==> src/rtl/mem_access.sv <==
// mem_access: memory stage driving a single-outstanding req/ack data bus; MEM_BUS_TIMEOUT_EN adds a bus watchdog.
package mem_access_pkg;
    localparam int XLEN = 32;
    typedef enum logic [2:0] {UNIT_ALU, UNIT_BRANCH, UNIT_MEM, UNIT_AMO, UNIT_CSR} unit_t;
    typedef enum logic [1:0] {SIZE_B, SIZE_H, SIZE_W} op_size_t;
    typedef struct packed {
        unit_t      unit;
        logic       is_store;
        logic       is_unsigned;
        op_size_t   op_size;
        logic [4:0] rd;
    } decode_t;
    typedef struct packed {
        logic            valid;
        logic [3:0]      cause;
        logic [XLEN-1:0] value;
    } except_t;
    typedef struct packed {
        logic            valid;
        logic [XLEN-1:0] pc;
        decode_t         decode;
        except_t         except;
    } issued_instr_t;
    localparam logic [3:0] CAUSE_LOAD_ACCESS_FAULT = 4'd5;
    localparam logic [3:0] CAUSE_STORE_ACCESS_FAULT = 4'd7;
endpackage

`define EXCEPT_LOAD_ACCESS_FAULT(a) '{valid: 1'b1, cause: mem_access_pkg::CAUSE_LOAD_ACCESS_FAULT, value: (a)}
`define EXCEPT_STORE_ACCESS_FAULT(a) '{valid: 1'b1, cause: mem_access_pkg::CAUSE_STORE_ACCESS_FAULT, value: (a)}

module mem_access
    import mem_access_pkg::*;
#(
    parameter int XLEN = 32,
    parameter int TIMEOUT_CYCLES = 255
) (
    input  logic            i_clk,
    input  logic            i_rst,
    input  logic            i_flush,
    input  logic            i_stall,
    input  issued_instr_t   i_instr,
    input  logic [XLEN-1:0] i_data,
    input  logic [XLEN-1:0] i_data_rs2,
    output logic            o_stall,
    output issued_instr_t   o_instr,
    output logic [XLEN-1:0] o_data,
    output logic            o_dbus_req,
    output logic            o_dbus_we,
    output logic [XLEN-1:0] o_dbus_addr,
    output logic [3:0]      o_dbus_be,
    output logic [XLEN-1:0] o_dbus_wdata,
    input  logic            i_dbus_ack,
    input  logic [XLEN-1:0] i_dbus_rdata,
    input  logic [31:0]     i_log_fd
);
    typedef enum logic [1:0] {IDLE, BUSY, DONE, DRAIN} state_t;
    state_t state, state_n;
    logic mem_op, tmo, faulted, upd, uns;
    logic [1:0] lo;
    op_size_t sz;
    except_t fault;
    logic [3:0] be_n;
    logic [XLEN-1:0] wdata_n, shifted, load_val, hold, n_data;
    issued_instr_t n_instr;

    assign mem_op = i_instr.valid & ~i_instr.except.valid & (i_instr.decode.unit == UNIT_MEM);
    assign o_stall = i_stall | (mem_op & state != DONE) | state == DRAIN;

    assign be_n = i_instr.decode.op_size == SIZE_B ? 4'b0001 << i_data[1:0] :
                  i_instr.decode.op_size == SIZE_H ? 4'b0011 << i_data[1:0] : 4'b1111;
    assign wdata_n = i_instr.decode.op_size == SIZE_B ? {(XLEN/8){i_data_rs2[7:0]}} :
                     i_instr.decode.op_size == SIZE_H ? {(XLEN/16){i_data_rs2[15:0]}} : i_data_rs2;
    assign shifted = i_dbus_rdata >> {lo, 3'b000};
    assign load_val = sz == SIZE_B ? {{(XLEN-8){~uns & shifted[7]}}, shifted[7:0]} :
                      sz == SIZE_H ? {{(XLEN-16){~uns & shifted[15]}}, shifted[15:0]} : shifted;

`ifdef MEM_BUS_TIMEOUT_EN
    localparam int CW = $clog2(TIMEOUT_CYCLES + 1);
    logic [CW-1:0] cnt;
    assign tmo = state == BUSY & ~i_dbus_ack & (cnt == CW'(TIMEOUT_CYCLES - 1));
    always_ff @(posedge i_clk) begin
        if (i_rst || i_flush || i_dbus_ack || state != BUSY)
            cnt <= '0;
        else
            cnt <= cnt + 1'b1;
        if (i_rst || (state == IDLE && state_n == BUSY))
            faulted <= 1'b0;
        else if (tmo && !i_flush)
            faulted <= 1'b1;
        if (tmo && o_dbus_we)
            fault <= `EXCEPT_STORE_ACCESS_FAULT(i_data);
        else if (tmo)
            fault <= `EXCEPT_LOAD_ACCESS_FAULT(i_data);
    end
`else
    assign tmo = 1'b0;
    assign faulted = 1'b0;
    assign fault = '0;
`endif

    always_ff @(posedge i_clk)
        state <= i_rst ? IDLE : state_n;

    always_comb begin
        state_n = state;
        case (state)
            IDLE:  if (mem_op && !i_flush) state_n = BUSY;
            BUSY:  if (i_dbus_ack || tmo) state_n = i_flush ? IDLE : DONE;
                   else if (i_flush) state_n = DRAIN;
            DONE:  if (i_flush || !i_stall) state_n = IDLE;
            DRAIN: if (i_dbus_ack) state_n = IDLE;
            default: state_n = IDLE;
        endcase
    end

    // Bus fields stay frozen from launch until ack so the slave sees a stable request.
    always_ff @(posedge i_clk) begin
        if (i_rst) begin
            o_dbus_req   <= 1'b0;
            o_dbus_we    <= 1'b0;
            o_dbus_be    <= '0;
            o_dbus_addr  <= '0;
            o_dbus_wdata <= '0;
        end else if (state == IDLE && state_n == BUSY) begin
            o_dbus_req   <= 1'b1;
            o_dbus_we    <= i_instr.decode.is_store;
            o_dbus_be    <= be_n;
            o_dbus_addr  <= {i_data[XLEN-1:2], 2'b00};
            o_dbus_wdata <= wdata_n;
            lo           <= i_data[1:0];
            sz           <= i_instr.decode.op_size;
            uns          <= i_instr.decode.is_unsigned;
        end else if (i_dbus_ack || tmo) begin
            o_dbus_req   <= 1'b0;
        end
    end

    always_ff @(posedge i_clk)
        if (state == BUSY && i_dbus_ack) hold <= load_val;

    always_comb begin
        upd = 1'b0;
        n_instr = o_instr;
        n_data = o_data;
        if (i_flush) begin
            upd = 1'b1;
            n_instr = '0;
            n_data = '0;
        end else if (!i_stall) begin
            upd = 1'b1;
            if (state == DONE) begin
                n_instr = i_instr;
                if (faulted) n_instr.except = fault;
                n_data = (o_dbus_we || faulted) ? i_data : hold;
            end else if (state == IDLE && !mem_op) begin
                n_instr = i_instr;
                n_data = i_data;
            end else begin
                n_instr = '0;
            end
        end
    end

    always_ff @(posedge i_clk) begin
        if (i_rst) begin
            o_instr <= '0;
            o_data  <= '0;
        end else if (upd) begin
            o_instr <= n_instr;
            o_data  <= n_data;
        end
    end

`ifndef SYNTHESIS
    always_ff @(posedge i_clk)
        if (!i_rst && upd && i_log_fd != 0)
            $display("[MEM] valid=%0d pc=%h addr=%h data=%h", n_instr.valid, n_instr.pc, i_data, n_data);
`endif
endmodule
==> config.mk <==
export PLATFORM = asap7
export DESIGN_NAME = mem_access
export DESIGN_NICKNAME = d
export VERILOG_FILES = /design/src/rtl/mem_access.sv
export SDC_FILE = /design/constraint.sdc
export NUM_CORES = 1
export LEC_CHECK = 0
export BUFFER_PORTS_ARGS = -buffer_cell BUFx4_ASAP7_75t_R
export CORE_ASPECT_RATIO = 1.25
export CORE_UTILIZATION = 45
export CORNER = BC
export CTS_CLUSTER_DIAMETER = 25
export DETAILED_ROUTE_END_ITERATION = 12
export PLACE_DENSITY_LB_ADDON = 0.08
export SYNTH_ARGS = -nofsm -noshare
export SYNTH_HDL_FRONTEND = slang
export SYNTH_SLANG_ARGS = --single-unit
==> constraint.sdc <==
# times in ps, capacitances in fF
create_clock -name i_clk -period 585 [get_ports i_clk]
set_clock_uncertainty 20 [all_clocks]
set_input_delay 29.25 -clock i_clk [delete_from_list [all_inputs] [get_ports i_clk]]
set_output_delay 29.25 -clock i_clk [all_outputs]
set_load 1 [all_outputs]
After elaboration in Yosys (flattened, before gate mapping)
Cells that the tools add are included.
- output and inout port bits: 185
- input bits: 215
- flip-flop bits (word level): 221
- logic and storage cells: 85
- eq/ne operators: 9
- reduce and logical (&&, ||, !) cells: 16
- bitwise gates (word level): 10
- mux-type cells: 26
- shifts and indexed selects: 3
- operators with widths (operator ; number):
    $mux 82 ; 4
    $mux 32 ; 9
    $shr 32x5->32 ; 1
    $mux 2 ; 6
    $eq 2x1->1 const B ; 4
    $mux 4 ; 2
    $pmux 2 s4 ; 1
    $logic_not 2->1 ; 3
    $and 1x1->1 ; 5
    $eq 2x2->1 const B ; 2
    $logic_and 1x1->1 ; 4
    $mux 1 ; 4
    $ne 2x2->1 const B ; 2
    $reduce_and 2->1 ; 2
    $shl 1x2->4 const A ; 1
    $shl 2x2->4 const A ; 1
    $eq 3x2->1 const B ; 1
    $logic_not 1->1 ; 3
    $not 1->1 ; 3
    $reduce_and 3->1 ; 1
    $reduce_bool 3->1 ; 1
    $or 1x1->1 ; 2
    $reduce_bool 2->1 ; 1
    $logic_or 1x1->1 ; 1

Longest topological paths before layout
Gate-level depths: netlist of run 1.
- word-level depth: 9
- gate-level depth with buffers: 8
- depth with buffers taken out: 5

Worst setup path after synthesis of run 1
Ideal clock, no wire load.
- path kind: reg2reg
- from: reg lo[1]
- to: reg hold[30]
- path buffers: 3
- cell stages (with the launch flop): 9
- required time: 549.9 ps
- period minus slack after synthesis: 210.4 ps
- slack: 374.6 ps
- setup time: 15.1 ps
- arrival: 175.3 ps
- path through: DFFHQNx1 -> BUFx4f -> INVx1 -> BUFx3 -> AO211x2 -> BUFx2 -> AO32x1 -> AO21x1 -> OA21x2
- word-level cells in the longest chain between the ends: 4
- elaborated cells between the ends (all ways): 5
- classes of those cells: shift (1); mux (2); bitwise (2)
- ends and longest elaborated chain (what ; line ; text):
    from (decl) ; 59 ; logic [1:0] lo;
    from (signal assigned) ; 130 ; lo <= i_data[1:0];
    $shr 32x5->32 (*) ; 73 ; assign shifted = i_dbus_rdata >> {lo, 3'b000};
    $and 1x1->1 ; 75 ; sz == SIZE_H ? {{(XLEN-16){~uns & shifted[15]}}, shifted[15:0]} : shifted;
    $mux 32 ; 75 ;
    $mux 32 (*) ; 74 ; assign load_val = sz == SIZE_B ? {{(XLEN-8){~uns & shifted[7]}}, shifted[7:0]} :
    to (signal assigned) ; 139 ; if (state == BUSY && i_dbus_ack) hold <= load_val;
    to (decl) ; 63 ; logic [XLEN-1:0] wdata_n, shifted, load_val, hold, n_data;
Mark *: on every way between the ends. The rest lies on a longest branch, timed or not.
A chain may end at the register's enable or synchronous reset.

Worst setup path after layout of run 1
- from: reg state[0]
- to: reg o_dbus_addr[27]
- word-level cells in the longest chain between the ends: 5
- elaborated cells between the ends (all ways): 12
- classes of those cells: eq/ne (4); mux (6); reduce/logical (2)
- ends and longest elaborated chain (what ; line ; text):
    from (decl) ; 57 ; state_t state, state_n;
    from (signal assigned) ; 102 ; state <= i_rst ? IDLE : state_n;
    $mux 2 ; 109 ; else if (i_flush) state_n = DRAIN;
    $mux 2 ; 108 ; BUSY: if (i_dbus_ack || tmo) state_n = i_flush ? IDLE : DONE;
    $pmux 2 s4 ; 106 ; case (state)
    $eq 2x1->1 ; 124 ; end else if (state == IDLE && state_n == BUSY) begin
    $logic_and 1x1->1 (*) ; 124 ;
    to (signal assigned) ; 128 ; o_dbus_addr <= {i_data[XLEN-1:2], 2'b00};
    to (decl) ; 49 ; output logic [XLEN-1:0] o_dbus_addr,
Marked as above.

==> impl_results.md, run 1 <==
- Outcome: finished, final reports clean
- Worst reg2reg endpoint: o_dbus_addr[27]$_SDFFE_PP0P_
- RSZ-0062 raised after global routing: no
- DRT iter0 DRCs: 341
- Final hold slack: 4.47 ps
- Worst EP required: 628 ps
- Setup violations, final: 0
- Post-detailed-route wirelength per cell: 2.08 um
- Post-synthesis xor/xnor area fraction: 0%
- Slew @ Worst Pin: 260 ps
- Hold-critical path endpoint: hold[5]$_DFFE_PP_
- RePlAce Congestion: 0.555
- Post-synthesis adder-cell area fraction: 0%
- Final core utilization: 69.8%
- Synth top area share: 42.9%
- Pwr/cell area: 6150 mW/mm^2
- Fill count: 1709
- Number of synthesized register bits: 221
- Core ar.: 330 sq um
- Largest stage delay on the critical path: 125 ps
- Post-place setup slack: 206 ps
- CTS Buffer Depth: 3
- Max FO, Critical Path: 72
- Pins over their slew limit: 0
- Vias per cell: 6.66
- Clock-pin slew on the worst setup and hold paths: 12 ps
- Top-count cell post-synth: INVx1
- Starting Density: 45.5%
- Share of cells above drive strength 1: 59.4%
- DR WL M3: 2240 um
- Die width: 18.3 um
- Remaining DRCs: 0
- Synth area leaders: DFFHQNx1 (43%), AO21x1 (11%), OA211x2 (8.5%)
- Clk sinks: 221
- Ant diodes: 0
- Hold/Removal Path Class: primary input to flip-flop
- R2R Setup Slk: 190 ps
- Type of origin of the critical path: flip-flop
- LEAKAGE: 152 nW
- Largest net degree at the start of global routing: 107
- Avg Inst Size Synth: 0.121 sq um
- Detailed Place HPWL: 2780 um
- Largest family of logic cells by synthesized area: compound AO/OA/AOI/OAI gates
- Top cell type by total area after synthesis: DFFHQNx1
- Synth top cells by count: INVx1 (242), DFFHQNx1 (221), AO21x1 (196)
- Psw: 0.354 mW
- Vias in the first global route: 12900
- Max_cap viols: 0
- Root buf cell: BUFx4
- Reg-to-Reg Start: state[0]$_SDFF_PP0_
- CP startpoint: state[0]$_SDFF_PP0_
- Post-CTS sizing: 0
- Post-synthesis compound-gate area fraction: 31.6%
- Rows: 75
- Layout Area Growth over Synthesis: 53.3%
- Routed Antenna Nets: 0
- Total CTS buffers: 26
- Worst-Skew Late Latency: 72 ps
- Dpl cell area: 184 sq um
- # IOs: 400
- First-pass DRT Iterations: 4
- Crit. End Element: flip-flop
- Worst hold stages: 6
- Synth Flop Type: DFFHQNx1
- Crit Path Category: flip-flop to flip-flop
- Finished Cell Area: 230 sq um
- Yosys cell types: 30
- Comb pwr share: 23.1%
- Startpoint of the worst hold path: i_dbus_rdata[5]
- Htree depth: 1
- Mapped Cells: 1239
- Die ar.: 412 sq um
- WP data arrival: 439 ps
- Total wire length: 4690 um
- Hold Violations, Final: 0
- Clock Power Share: 31.2%
- DRT M2 WL: 1710 um
- Final min period: 395 ps
- Pint: 1.06 mW
- Grt total ovfl: 0
- Sequential-to-total area share from yosys stat: 42.9%
- R2R depth: 4
- Asr flop ratio synth: 0%
- Cell Area, Synth: 150 sq um
- Die Ht: 22.4 um
- Worst slew margin: 18.7%
- Slowest CP cell: NAND2x2
- Part of the power in registers: 45.7%
- Final worst-path cycle share: 67.6%
- GRT Total Usage: 12.3%
- NumNets Final: 2303
- Max IR drop VDD: 3690 uV
- Yosys Warn Count: 1
- CTS tree: built
- Sw frac: 25.0%
- Setup Buffers After CTS: 0
- Port bufs: 365
- Via Count: 15000
- M4 wire len: 541 um
- Setup ws final: 190 ps
- Fmax: 2530 MHz
- Post-synthesis simple-gate area fraction: 12.6%
- CP cell instances: AND2x2 > NAND2x2 > OA211x2 > BUFx2
- First-pass GRT wire length: 6660 um
- Setup tns final: 0 ps
==> metal layers <==
layer / vias up / track usage (%) / share of wire [%]
M5: 0 / 3.36 / 4.2
M7: - / 0 / 0
M6: 0 / 0 / 0
M3: 1053 / 24.0 / 48
M4: 223 / 3.71 / 12
M1: 5888 / - / -
M2: 7831 / 28.9 / 36
==> area by class of cell <==
class	instances	area, sq um	share of cell area (%)
Clock buffer	42	5.82	2.52
Tie cell	2	0.0875	0.0380
Inverter	242	10.6	4.60
Multi-Input combinational cell	666	66.7	28.9
Tap cell	150	4.37	1.90
Sequential cell	221	64.4	28.0
Timing Repair Buffer	929	78.4	34.0
==> logic make-up after synthesis <==
logic type | after synthesis
flops | 221
buf+inv | 351
compound gates | 454
other cells | 1
simple gates | 212
==> registers in the layout (all words and copies together) (netlist names) <==
name and cells:
state 2, o_dbus_req 1, o_instr 82, o_dbus_be 4
uns 1, o_dbus_addr 30, o_data 32, o_dbus_we 1
hold 32, o_dbus_wdata 32, sz 2, lo 2
==> per-stage QoR <==
stage	instances	total power, mW
6_report	2252	1.42
5_1_grt	2252	1.46
4_1_cts	2029	1.38
3_5_place_dp	1648	0.906
3_3_place_gp	1648	0.905
2_1_floorplan	1240	0.828
==> critical path, delay by kind of cell (launching register included) <==
kind / cells / cell delay [ps]
and+or+nand+nor: 2 / 209
DFF: 1 / 67
AOI/OAI and AO/OA: 1 / 41
buffers and inverters: 1 / 14
==> cell usage in the layout, fill, tap and decap left out <==
cell / count
BUFx3: 2
AO221x2: 1
BUFx4: 368
OR3x2: 1
BUFx2: 572
DFFHQNx1: 221
AO221x1: 8
NAND2x2: 3
OR2x2: 6
AOI21x1: 4
NOR2x1: 40
OA21x2: 28
AO21x1: 196
AO32x1: 89
AND5x2: 1
AND2x6: 1
OA211x2: 110
INVx2: 1
AOI211x1: 1
BUFx8: 24
OR4x1: 4
INVx1: 241
OR3x1: 4
AND4x1: 5
AND3x1: 9
TIELOx1: 2
AO22x1: 15
AO211x2: 1
NAND2x1: 12
AND2x2: 125
BUFx4f: 5
OR5x1: 1
OAI21x1: 1
==> power groups by stage <==
stage	clock [mW]	sequential, mW	combinational (mW)
2_1_floorplan	0	0.654	0.173
3_3_place_gp	0	0.665	0.240
3_5_place_dp	0	0.665	0.241
4_1_cts	0.446	0.648	0.287
5_1_grt	0.465	0.650	0.341
6_report	0.442	0.648	0.328
==> repair_timing <==
item	CTS	global route
endpoints found under the hold margin	221	165
hold buffers	339	223
setup endpoints to repair	0	0
==> worst max-delay path by stage <==
stage / cells after the start / to / slack (ps)
2_1_floorplan: 8 / hold[30]$_DFFE_PP_ / 375
3_3_place_gp: 3 / o_dbus_addr[23]$_SDFFE_PP0P_ / 202
3_5_place_dp: 3 / o_dbus_addr[23]$_SDFFE_PP0P_ / 206
4_1_cts: 4 / o_dbus_addr[19]$_SDFFE_PP0P_ / 195
5_1_grt: 4 / o_dbus_addr[27]$_SDFFE_PP0P_ / 172
6_report: 4 / o_dbus_addr[27]$_SDFFE_PP0P_ / 190
Note: power is estimated with default switching activity, not from simulation.
==> run 2, diff against run 1 <==
--- a/config.mk
+++ b/config.mk
@@ -5,6 +5,7 @@
 export SDC_FILE = /design/constraint.sdc
 export NUM_CORES = 1
 export LEC_CHECK = 0
+export ABC_AREA = 1
 export BUFFER_PORTS_ARGS = -buffer_cell BUFx4_ASAP7_75t_R
 export CORE_ASPECT_RATIO = 1.25
 export CORE_UTILIZATION = 45
==> constraint.sdc (replaced) <==
# times in ps, capacitances in fF
create_clock -name i_clk -period 400 [get_ports i_clk]
set_clock_uncertainty 20 [all_clocks]
set_input_delay 20 -clock i_clk [delete_from_list [all_inputs] [get_ports i_clk]]
set_output_delay 20 -clock i_clk [all_outputs]
set_load 1 [all_outputs]
==> run 2 against run 1 <==
Compared with the run above:
- the flow now finishes with violations (hold timing)
- register-to-register slack worse by 130 ps
- synthesized cell count up 16%
- flip-flop and latch count did not move
- global-route usage decreased by 0.55 points
- setup slack got worse by 130 ps
- final area rose by 17%
- synthesized area up 18%
- sequential share of layout area down 4.0 points
==> impl_results.md, run 2 <==
- Via Count: 16100 (was 15000)
- Top cell type by total area after synthesis: DFFHQNx1 (unchanged)
- Final min period: 337 ps (was 395 ps)
- Detailed Place HPWL: 3200 um (was 2780 um)
- Root buf cell: BUFx8 (was BUFx4)
- Max IR drop VDD: 4120 uV (was 3690 uV)
- Worst-Skew Late Latency: 63 ps (was 72 ps)
- Clock-pin slew on the worst setup and hold paths: 16 ps (was 12 ps)
- Crit Path Category: flip-flop to flip-flop (unchanged)
- Max FO, Critical Path: 78 (was 72)
- Max_cap viols: 0 (unchanged)
- Synth Flop Type: DFFHQNx1 (unchanged)
- Routed Antenna Nets: 0 (unchanged)
- Yosys Warn Count: 1 (unchanged)
- Die Ht: 24.2 um (was 22.4 um)
- Final worst-path cycle share: 84.3% (was 67.6%)
- GRT Total Usage: 11.7% (was 12.3%)
- Yosys cell types: 27 (was 30)
- # IOs: 400 (unchanged)
- Synth top cells by count: NAND2x1 (292), DFFHQNx1 (221), INVx1 (219) (was INVx1 (242), DFFHQNx1 (221), AO21x1 (196))
- Pwr/cell area: 8200 mW/mm^2 (was 6150 mW/mm^2)
- Commonest non-fill, non-tap cell in the layout: BUFx2 (unchanged)
- Outcome: finished with violations (was finished, final reports clean)
- Mapped Cells: 1437 (was 1239)
- Slew @ Worst Pin: 236 ps (was 260 ps)
- DRT M2 WL: 1780 um (was 1710 um)
- Total wire length: 5020 um (was 4690 um)
- DRT iter0 DRCs: 256 (was 341)
- Hold Violations, Final: 2 (was 0)
- Die width: 19.8 um (was 18.3 um)
- Worst hold stages: 6 (unchanged)
- RSZ-0062 raised after global routing: no (unchanged)
- R2R depth: 8 (was 4)
- Port bufs: 365 (unchanged)
- Dpl cell area: 213 sq um (was 184 sq um)
- Sequential-to-total area share from yosys stat: 36.3% (was 42.9%)
- Largest net degree at the start of global routing: 79 (was 107)
- Post-detailed-route wirelength per cell: 1.94 um (was 2.08 um)
- Fmax: 2970 MHz (was 2530 MHz)
- Hold/Removal Path Class: primary input to flip-flop (unchanged)
- Setup violations, final: 0 (unchanged)
- Asr flop ratio synth: 0% (unchanged)
- Layout Area Growth over Synthesis: 51.5% (was 53.3%)
- Clk sinks: 221 (unchanged)
- CTS Buffer Depth: 3 (unchanged)
- Fill count: 1950 (was 1709)
- LEAKAGE: 180 nW (was 152 nW)
- Share of cells above drive strength 1: 48.3% (was 59.4%)
- Cell Area, Synth: 178 sq um (was 150 sq um)
- M4 wire len: 518 um (was 541 um)
- Grt total ovfl: 0 (unchanged)
- CTS tree: built (unchanged)
- Finished Cell Area: 269 sq um (was 230 sq um)
- Max Used Layer: M5 (unchanged)
- Worst slew margin: 26.1% (was 18.7%)
- Starting Density: 45.8% (was 45.5%)
- Final hold slack: -1.42 ps (was 4.47 ps)
- Remaining DRCs: 0 (unchanged)
- Top-count cell post-synth: NAND2x1 (was INVx1)
- Reg with most FFs: o_instr (unchanged)
- Synth area leaders: DFFHQNx1 (36%), NAND2x1 (14%), AOI21x1 (14%) (was DFFHQNx1 (43%), AO21x1 (11%), OA211x2 (8.5%))
- Failing checks: hold timing
- RePlAce Congestion: 0.576 (was 0.555)
- Number of synthesized register bits: 221 (unchanged)
- Die ar.: 478 sq um (was 412 sq um)
- Rows: 81 (was 75)
- Crit. End Element: flip-flop (unchanged)
- R2R Setup Slk: 63 ps (was 190 ps)
- Pins over their slew limit: 0 (unchanged)
- Worst EP required: 438 ps (was 628 ps)
- Setup tns final: 0 ps (unchanged)
- First-pass DRT Iterations: 4 (unchanged)
- Total CTS buffers: 14 (was 26)
- Core ar.: 387 sq um (was 330 sq um)
- Avg Inst Size Synth: 0.124 sq um (was 0.121 sq um)
- DR WL M3: 2510 um (was 2240 um)
- Synth top area share: 36.3% (was 42.9%)
- NumNets Final: 2640 (was 2303)
- Max FFs per register: 82 (unchanged)
- Htree depth: 1 (unchanged)
- First-pass GRT wire length: 7240 um (was 6660 um)
- Vias in the first global route: 14000 (was 12900)
- Vias per cell: 6.21 (was 6.66)
- Most frequent cells in the layout: BUFx2 (694), BUFx4 (364), NAND2x1 (292) (was BUFx2 (572), BUFx4 (368), INVx1 (241))
- WP data arrival: 375 ps (was 439 ps)
- Type of origin of the critical path: flip-flop (unchanged)
- Ant diodes: 0 (unchanged)
run 2: timing repair:
item	4_1_cts	5_1_grt
setup buffers	0	0
resized for setup	0	0
hold buffers	384	307
endpoints found under the hold margin	220	140
run 2: report_power, final:
group | switching [mW] | total [mW] | internal, mW
logic | 0.287 | 0.595 | 0.308
clock network | 0.319 | 0.697 | 0.378
registers | 0.0237 | 0.914 | 0.890
total | 0.629 | 2.21 | 1.58
run 2: routing by layer:
layer | global-route usage [%] | vias up
M5 | 3.59 | 0
M4 | 3.37 | 205
M3 | 24.3 | 896
M1 | - | 6476
M2 | 25.8 | 8536
M6 | 0 | 0
M7 | 0.128 | -
run 2: cell type report:
type,instances,area [sq um],area share [%]
clock inverter,2,0.452,0.168
clock buffer,21,5.38,2.00
sequential,221,64.4,24.0
inverter,224,9.91,3.69
multi-input combinational,888,94.4,35.1
timing repair buffer,1074,89.6,33.3
tap,162,4.72,1.76
tie,2,0.0875,0.0325
run 2: worst max-delay path, cell delays in order, from the launching register on:
cell and delay [ps]:
DFFHQNx1 40, BUFx3 47, AND2x2 30, AOI21x1 12, BUFx6f 24, NAND3x1 36
BUFx2 20, AOI21x1 7, BUFx2 18
run 2: logic make-up (layout without fill, tap and decap cells):
kind of cell           count (synthesis)  after routing  share of synthesized area [%]
other                                  1              2                         0.0246
AND/OR/NAND/NOR                      486            486                           27.5
AO/OA/AOI/OAI                        401            401                           25.5
XOR/XNOR                               1              1                         0.0903
flip-flops                           221            221                           36.3
buffers and inverters                327           1321                           10.5
run 2: stage by stage:
stage                     power (mW)  worst slack (ps)  cells  hold WS [ps]  utilization, %
after floorplan                 1.26               198   1438          1.38               -
after global placement          1.39               102   1880          18.6            54.9
after detailed placement        1.39               103   1880          18.6            54.9
after CTS                       2.14              96.3   2287         -41.5            63.7
after global routing            2.26              71.6   2594         0.469            69.4
final                           2.21              63.0   2594         -1.42            69.4
run 2: final timing paths:
kind / end / from
worst min register to register: o_data[13]$_SDFFE_PP0P_ / o_data[13]$_SDFFE_PP0P_
worst max-delay path: o_instr[60]$_SDFFE_PP0P_ / state[1]$_SDFF_PP0_
worst min-delay path: o_data[13]$_SDFFE_PP0P_ / i_instr[81]
worst max register to register: o_instr[60]$_SDFFE_PP0P_ / state[1]$_SDFF_PP0_
==> run 3, diff against run 2 <==
--- a/config.mk
+++ b/config.mk
@@ -5,7 +5,7 @@
 export SDC_FILE = /design/constraint.sdc
 export NUM_CORES = 1
 export LEC_CHECK = 0
-export ABC_AREA = 1
+export ABC_AREA = 0
 export BUFFER_PORTS_ARGS = -buffer_cell BUFx4_ASAP7_75t_R
 export CORE_ASPECT_RATIO = 1.25
 export CORE_UTILIZATION = 45
==> constraint.sdc (replaced) <==
# times in ps, capacitances in fF
create_clock -name i_clk -period 290 [get_ports i_clk]
set_clock_uncertainty 20 [all_clocks]
set_input_delay 14.5 -clock i_clk [delete_from_list [all_inputs] [get_ports i_clk]]
set_output_delay 14.5 -clock i_clk [all_outputs]
set_load 1 [all_outputs]
==> run 3 against run 2 <==
Compared with the run above:
- the flow now finishes without violations
- routed wire length increased by 1.4%
- via count barely moved
- die area shrank 14%
- critical path depth is 5 higher
- flip-flop and latch count unchanged
- global-route usage rose by 0.75 points
- combinational power grew 24%
- worst hold slack better by 3.3 ps
- final cell count decreased by 5.1%
- sequential power rose by 41%
- power rose by 31%
- first-iteration DRC count rose by 70%
- critical endpoint is now o_instr[67]$_SDFFE_PP0P_
- largest power group unchanged
==> impl_results.md, run 3 (synthesized netlist as in run 1, its figures left out) <==
- Clk sinks: 221 (unchanged)
- Max Used Layer: M5 (unchanged)
- Setup violations, final: 0 (unchanged)
- Rows: 75 (was 81)
- Fmax: 3620 MHz
- Reg with most FFs: o_instr (unchanged)
- WP data arrival: 320 ps (was 375 ps)
- Crit Path Category: primary input to flip-flop (was flip-flop to flip-flop)
- Post-place setup slack: 47.2 ps (was 103 ps)
- Worst-Skew Late Latency: 72 ps (was 63 ps)
- Die ar.: 412 sq um (was 478 sq um)
- Slew @ Worst Pin: 171 ps (was 236 ps)
- Via Count: 16100 (about the same)
- Pwr/cell area: 11700 mW/mm^2 (was 8200 mW/mm^2)
- Final worst-path cycle share: 95.2%
- Type of origin of the critical path: primary input (was flip-flop)
- Total CTS buffers: 25 (was 14)
- Placed cell count: 1665 (was 1880)
- Ant diodes: 0 (unchanged)
- Worst slew margin: 46.6% (was 26.1%)
- Max FO, Critical Path: 98 (was 78)
- M4 wire len: 573 um (was 518 um)
- Routed Antenna Nets: 0 (unchanged)
- Total wire length: 5090 um (was 5020 um)
- Commonest non-fill, non-tap cell in the layout: BUFx2 (unchanged)
- Detailed Place HPWL: 2830 um (was 3200 um)
- Max_cap viols: 0 (unchanged)
- CTS tree: built (unchanged)
- Vias in the first global route: 13000 (was 14000)
- Vias per cell: 6.54 (was 6.21)
- LEAKAGE: 166 nW (was 180 nW)
- R2R depth: 6 (was 8)
- R2R Setup Slk: 16 ps (was 63 ps)
- # IOs: 400 (unchanged)
- Setup tns final: 0 ps (unchanged)
- Core ar.: 330 sq um (was 387 sq um)
- GRT Total Usage: 12.5% (was 11.7%)
- CTS Buffer Depth: 3 (unchanged)
- Starting Density: 45.5% (was 45.8%)
- Outcome: finished, final reports clean (was finished with violations)
- CP startpoint: i_flush (was state[1]$_SDFF_PP0_)
- Worst EP required: 334 ps (was 438 ps)
- Die Ht: 22.4 um (was 24.2 um)
- Finished Cell Area: 247 sq um (was 269 sq um)
- Hold Violations, Final: 0 (was 2)
- Hold/Removal Path Class: primary input to flip-flop (unchanged)
- Crit. End Element: flip-flop (unchanged)
- First-pass GRT wire length: 6740 um (was 7240 um)
- Dpl cell area: 186 sq um (was 213 sq um)
- Final hold slack: 1.90 ps (was -1.42 ps)
- Largest net degree at the start of global routing: 99 (was 79)
- Share of cells above drive strength 1: 63.2% (was 48.3%)
- Port bufs: 365 (unchanged)
- First-pass DRT Iterations: 5 (was 4)
- Worst reg2reg endpoint: o_instr[67]$_SDFFE_PP0P_ (was o_instr[60]$_SDFFE_PP0P_)
- Htree depth: 1 (unchanged)
- DR WL M3: 2560 um (was 2510 um)
- DRT iter0 DRCs: 436 (was 256)
- Remaining DRCs: 0 (unchanged)
- Max IR drop VDD: 6870 uV (was 4120 uV)
- Root buf cell: BUFx4 (was BUFx8)
- Die width: 18.3 um (was 19.8 um)
- Final min period: 276 ps
- RSZ-0062 raised after global routing: no (unchanged)
- Most frequent cells in the layout: BUFx2 (765), BUFx4 (368), INVx1 (241) (was BUFx2 (694), BUFx4 (364), NAND2x1 (292))
- NumNets Final: 2514 (was 2640)
- Post-detailed-route wirelength per cell: 2.07 um (was 1.94 um)
- Crit path to: o_instr[67]$_SDFFE_PP0P_ (was o_instr[60]$_SDFFE_PP0P_)
- Pins over their slew limit: 0 (unchanged)
- Layout Area Growth over Synthesis: 64.1% (was 51.5%)
- DRT M2 WL: 1750 um (was 1780 um)
- Max FFs per register: 82 (unchanged)
- Setup ws final: 14.0 ps (was 63.0 ps)
- Grt total ovfl: 0 (unchanged)
- RePlAce Congestion: 0.547 (was 0.576)
- Final cell count without fillers: 2463 (was 2594)
- Reg-to-Reg Start: state[0]$_SDFF_PP0_ (was state[1]$_SDFF_PP0_)
- Clock-pin slew on the worst setup and hold paths: 12 ps (was 16 ps)
run 3: changes by cell type in the layout (fill, tap and decap cells not counted), moves of 12 or more:
cell	delta
BUFx16f	-12
AO21x1	+143
OA21x2	+12
OA211x2	+110
NAND3x1	-84
BUFx8	+19
INVx1	+23
AND2x2	+77
OAI21x1	-102
AOI21x1	-211
AO32x1	+89
BUFx2	+71
NAND2x1	-280
run 3: how the worst min path moves through the flow:
stage | start | end | cells past startpoint
after floorplan | i_data[0] | lo[0]$_DFFE_PP_ | 1
after global placement | i_rst | state[0]$_SDFF_PP0_ | 2
after detailed placement | i_rst | state[0]$_SDFF_PP0_ | 2
after CTS | i_instr[13] | o_instr[13]$_SDFFE_PP0P_ | 3
after global routing | i_instr[18] | o_instr[18]$_SDFFE_PP0P_ | 7
final | i_instr[76] | o_instr[76]$_SDFFE_PP0P_ | 7
run 3: per-stage QoR:
step / total power [mW] / utilization (%)
final: 2.89 / 74.7
after global routing: 2.97 / 74.7
after CTS: 2.76 / 65.6
after detailed placement: 1.84 / 56.2
after global placement: 1.83 / 56.2
after floorplan: 1.67 / -
run 3: repair_timing:
action,in CTS,in global routing
hold buffers,343,411
setup endpoints to repair,1,1
setup buffers,0,1
pin swaps,1,0
gates resized for setup,2,0
gates cloned,2,0
endpoints found under the hold margin,221,198
run 3: power breakdown:
part           switching (mW)  internal (mW)  leakage, nW  total, mW
combinational           0.285          0.454          126      0.740
clock                   0.405          0.456         4.49      0.861
sequential             0.0429           1.25         36.1       1.29
run 3: worst max-delay path, stage by stage:
cell    delay, ps
BUFx2          11
BUFx2          12
BUFx2          12
BUFx4          19
BUFx2          13
BUFx2          17
INVx1          18
AND2x2         36
BUFx24         31
AO32x1         45
BUFx2          14
AND2x2         13
BUFx2          13
run 3: final cells by class:
type | instances | area, sq um
inverter | 242 | 10.6
tie | 2 | 0.0875
multi-input combinational | 668 | 67.0
fill | 1606 | 83.6
clock buffer | 41 | 5.54
timing repair buffer | 1139 | 94.6
sequential | 221 | 64.5
tap | 150 | 4.37
run 3: metal layers:
layer | global-route usage [%] | vias to the layer above
M7 | 0 | -
M6 | 0 | 0
M5 | 3.66 | 0
M4 | 3.89 | 221
M3 | 25.1 | 1147
M2 | 28.2 | 8428
M1 | - | 6312
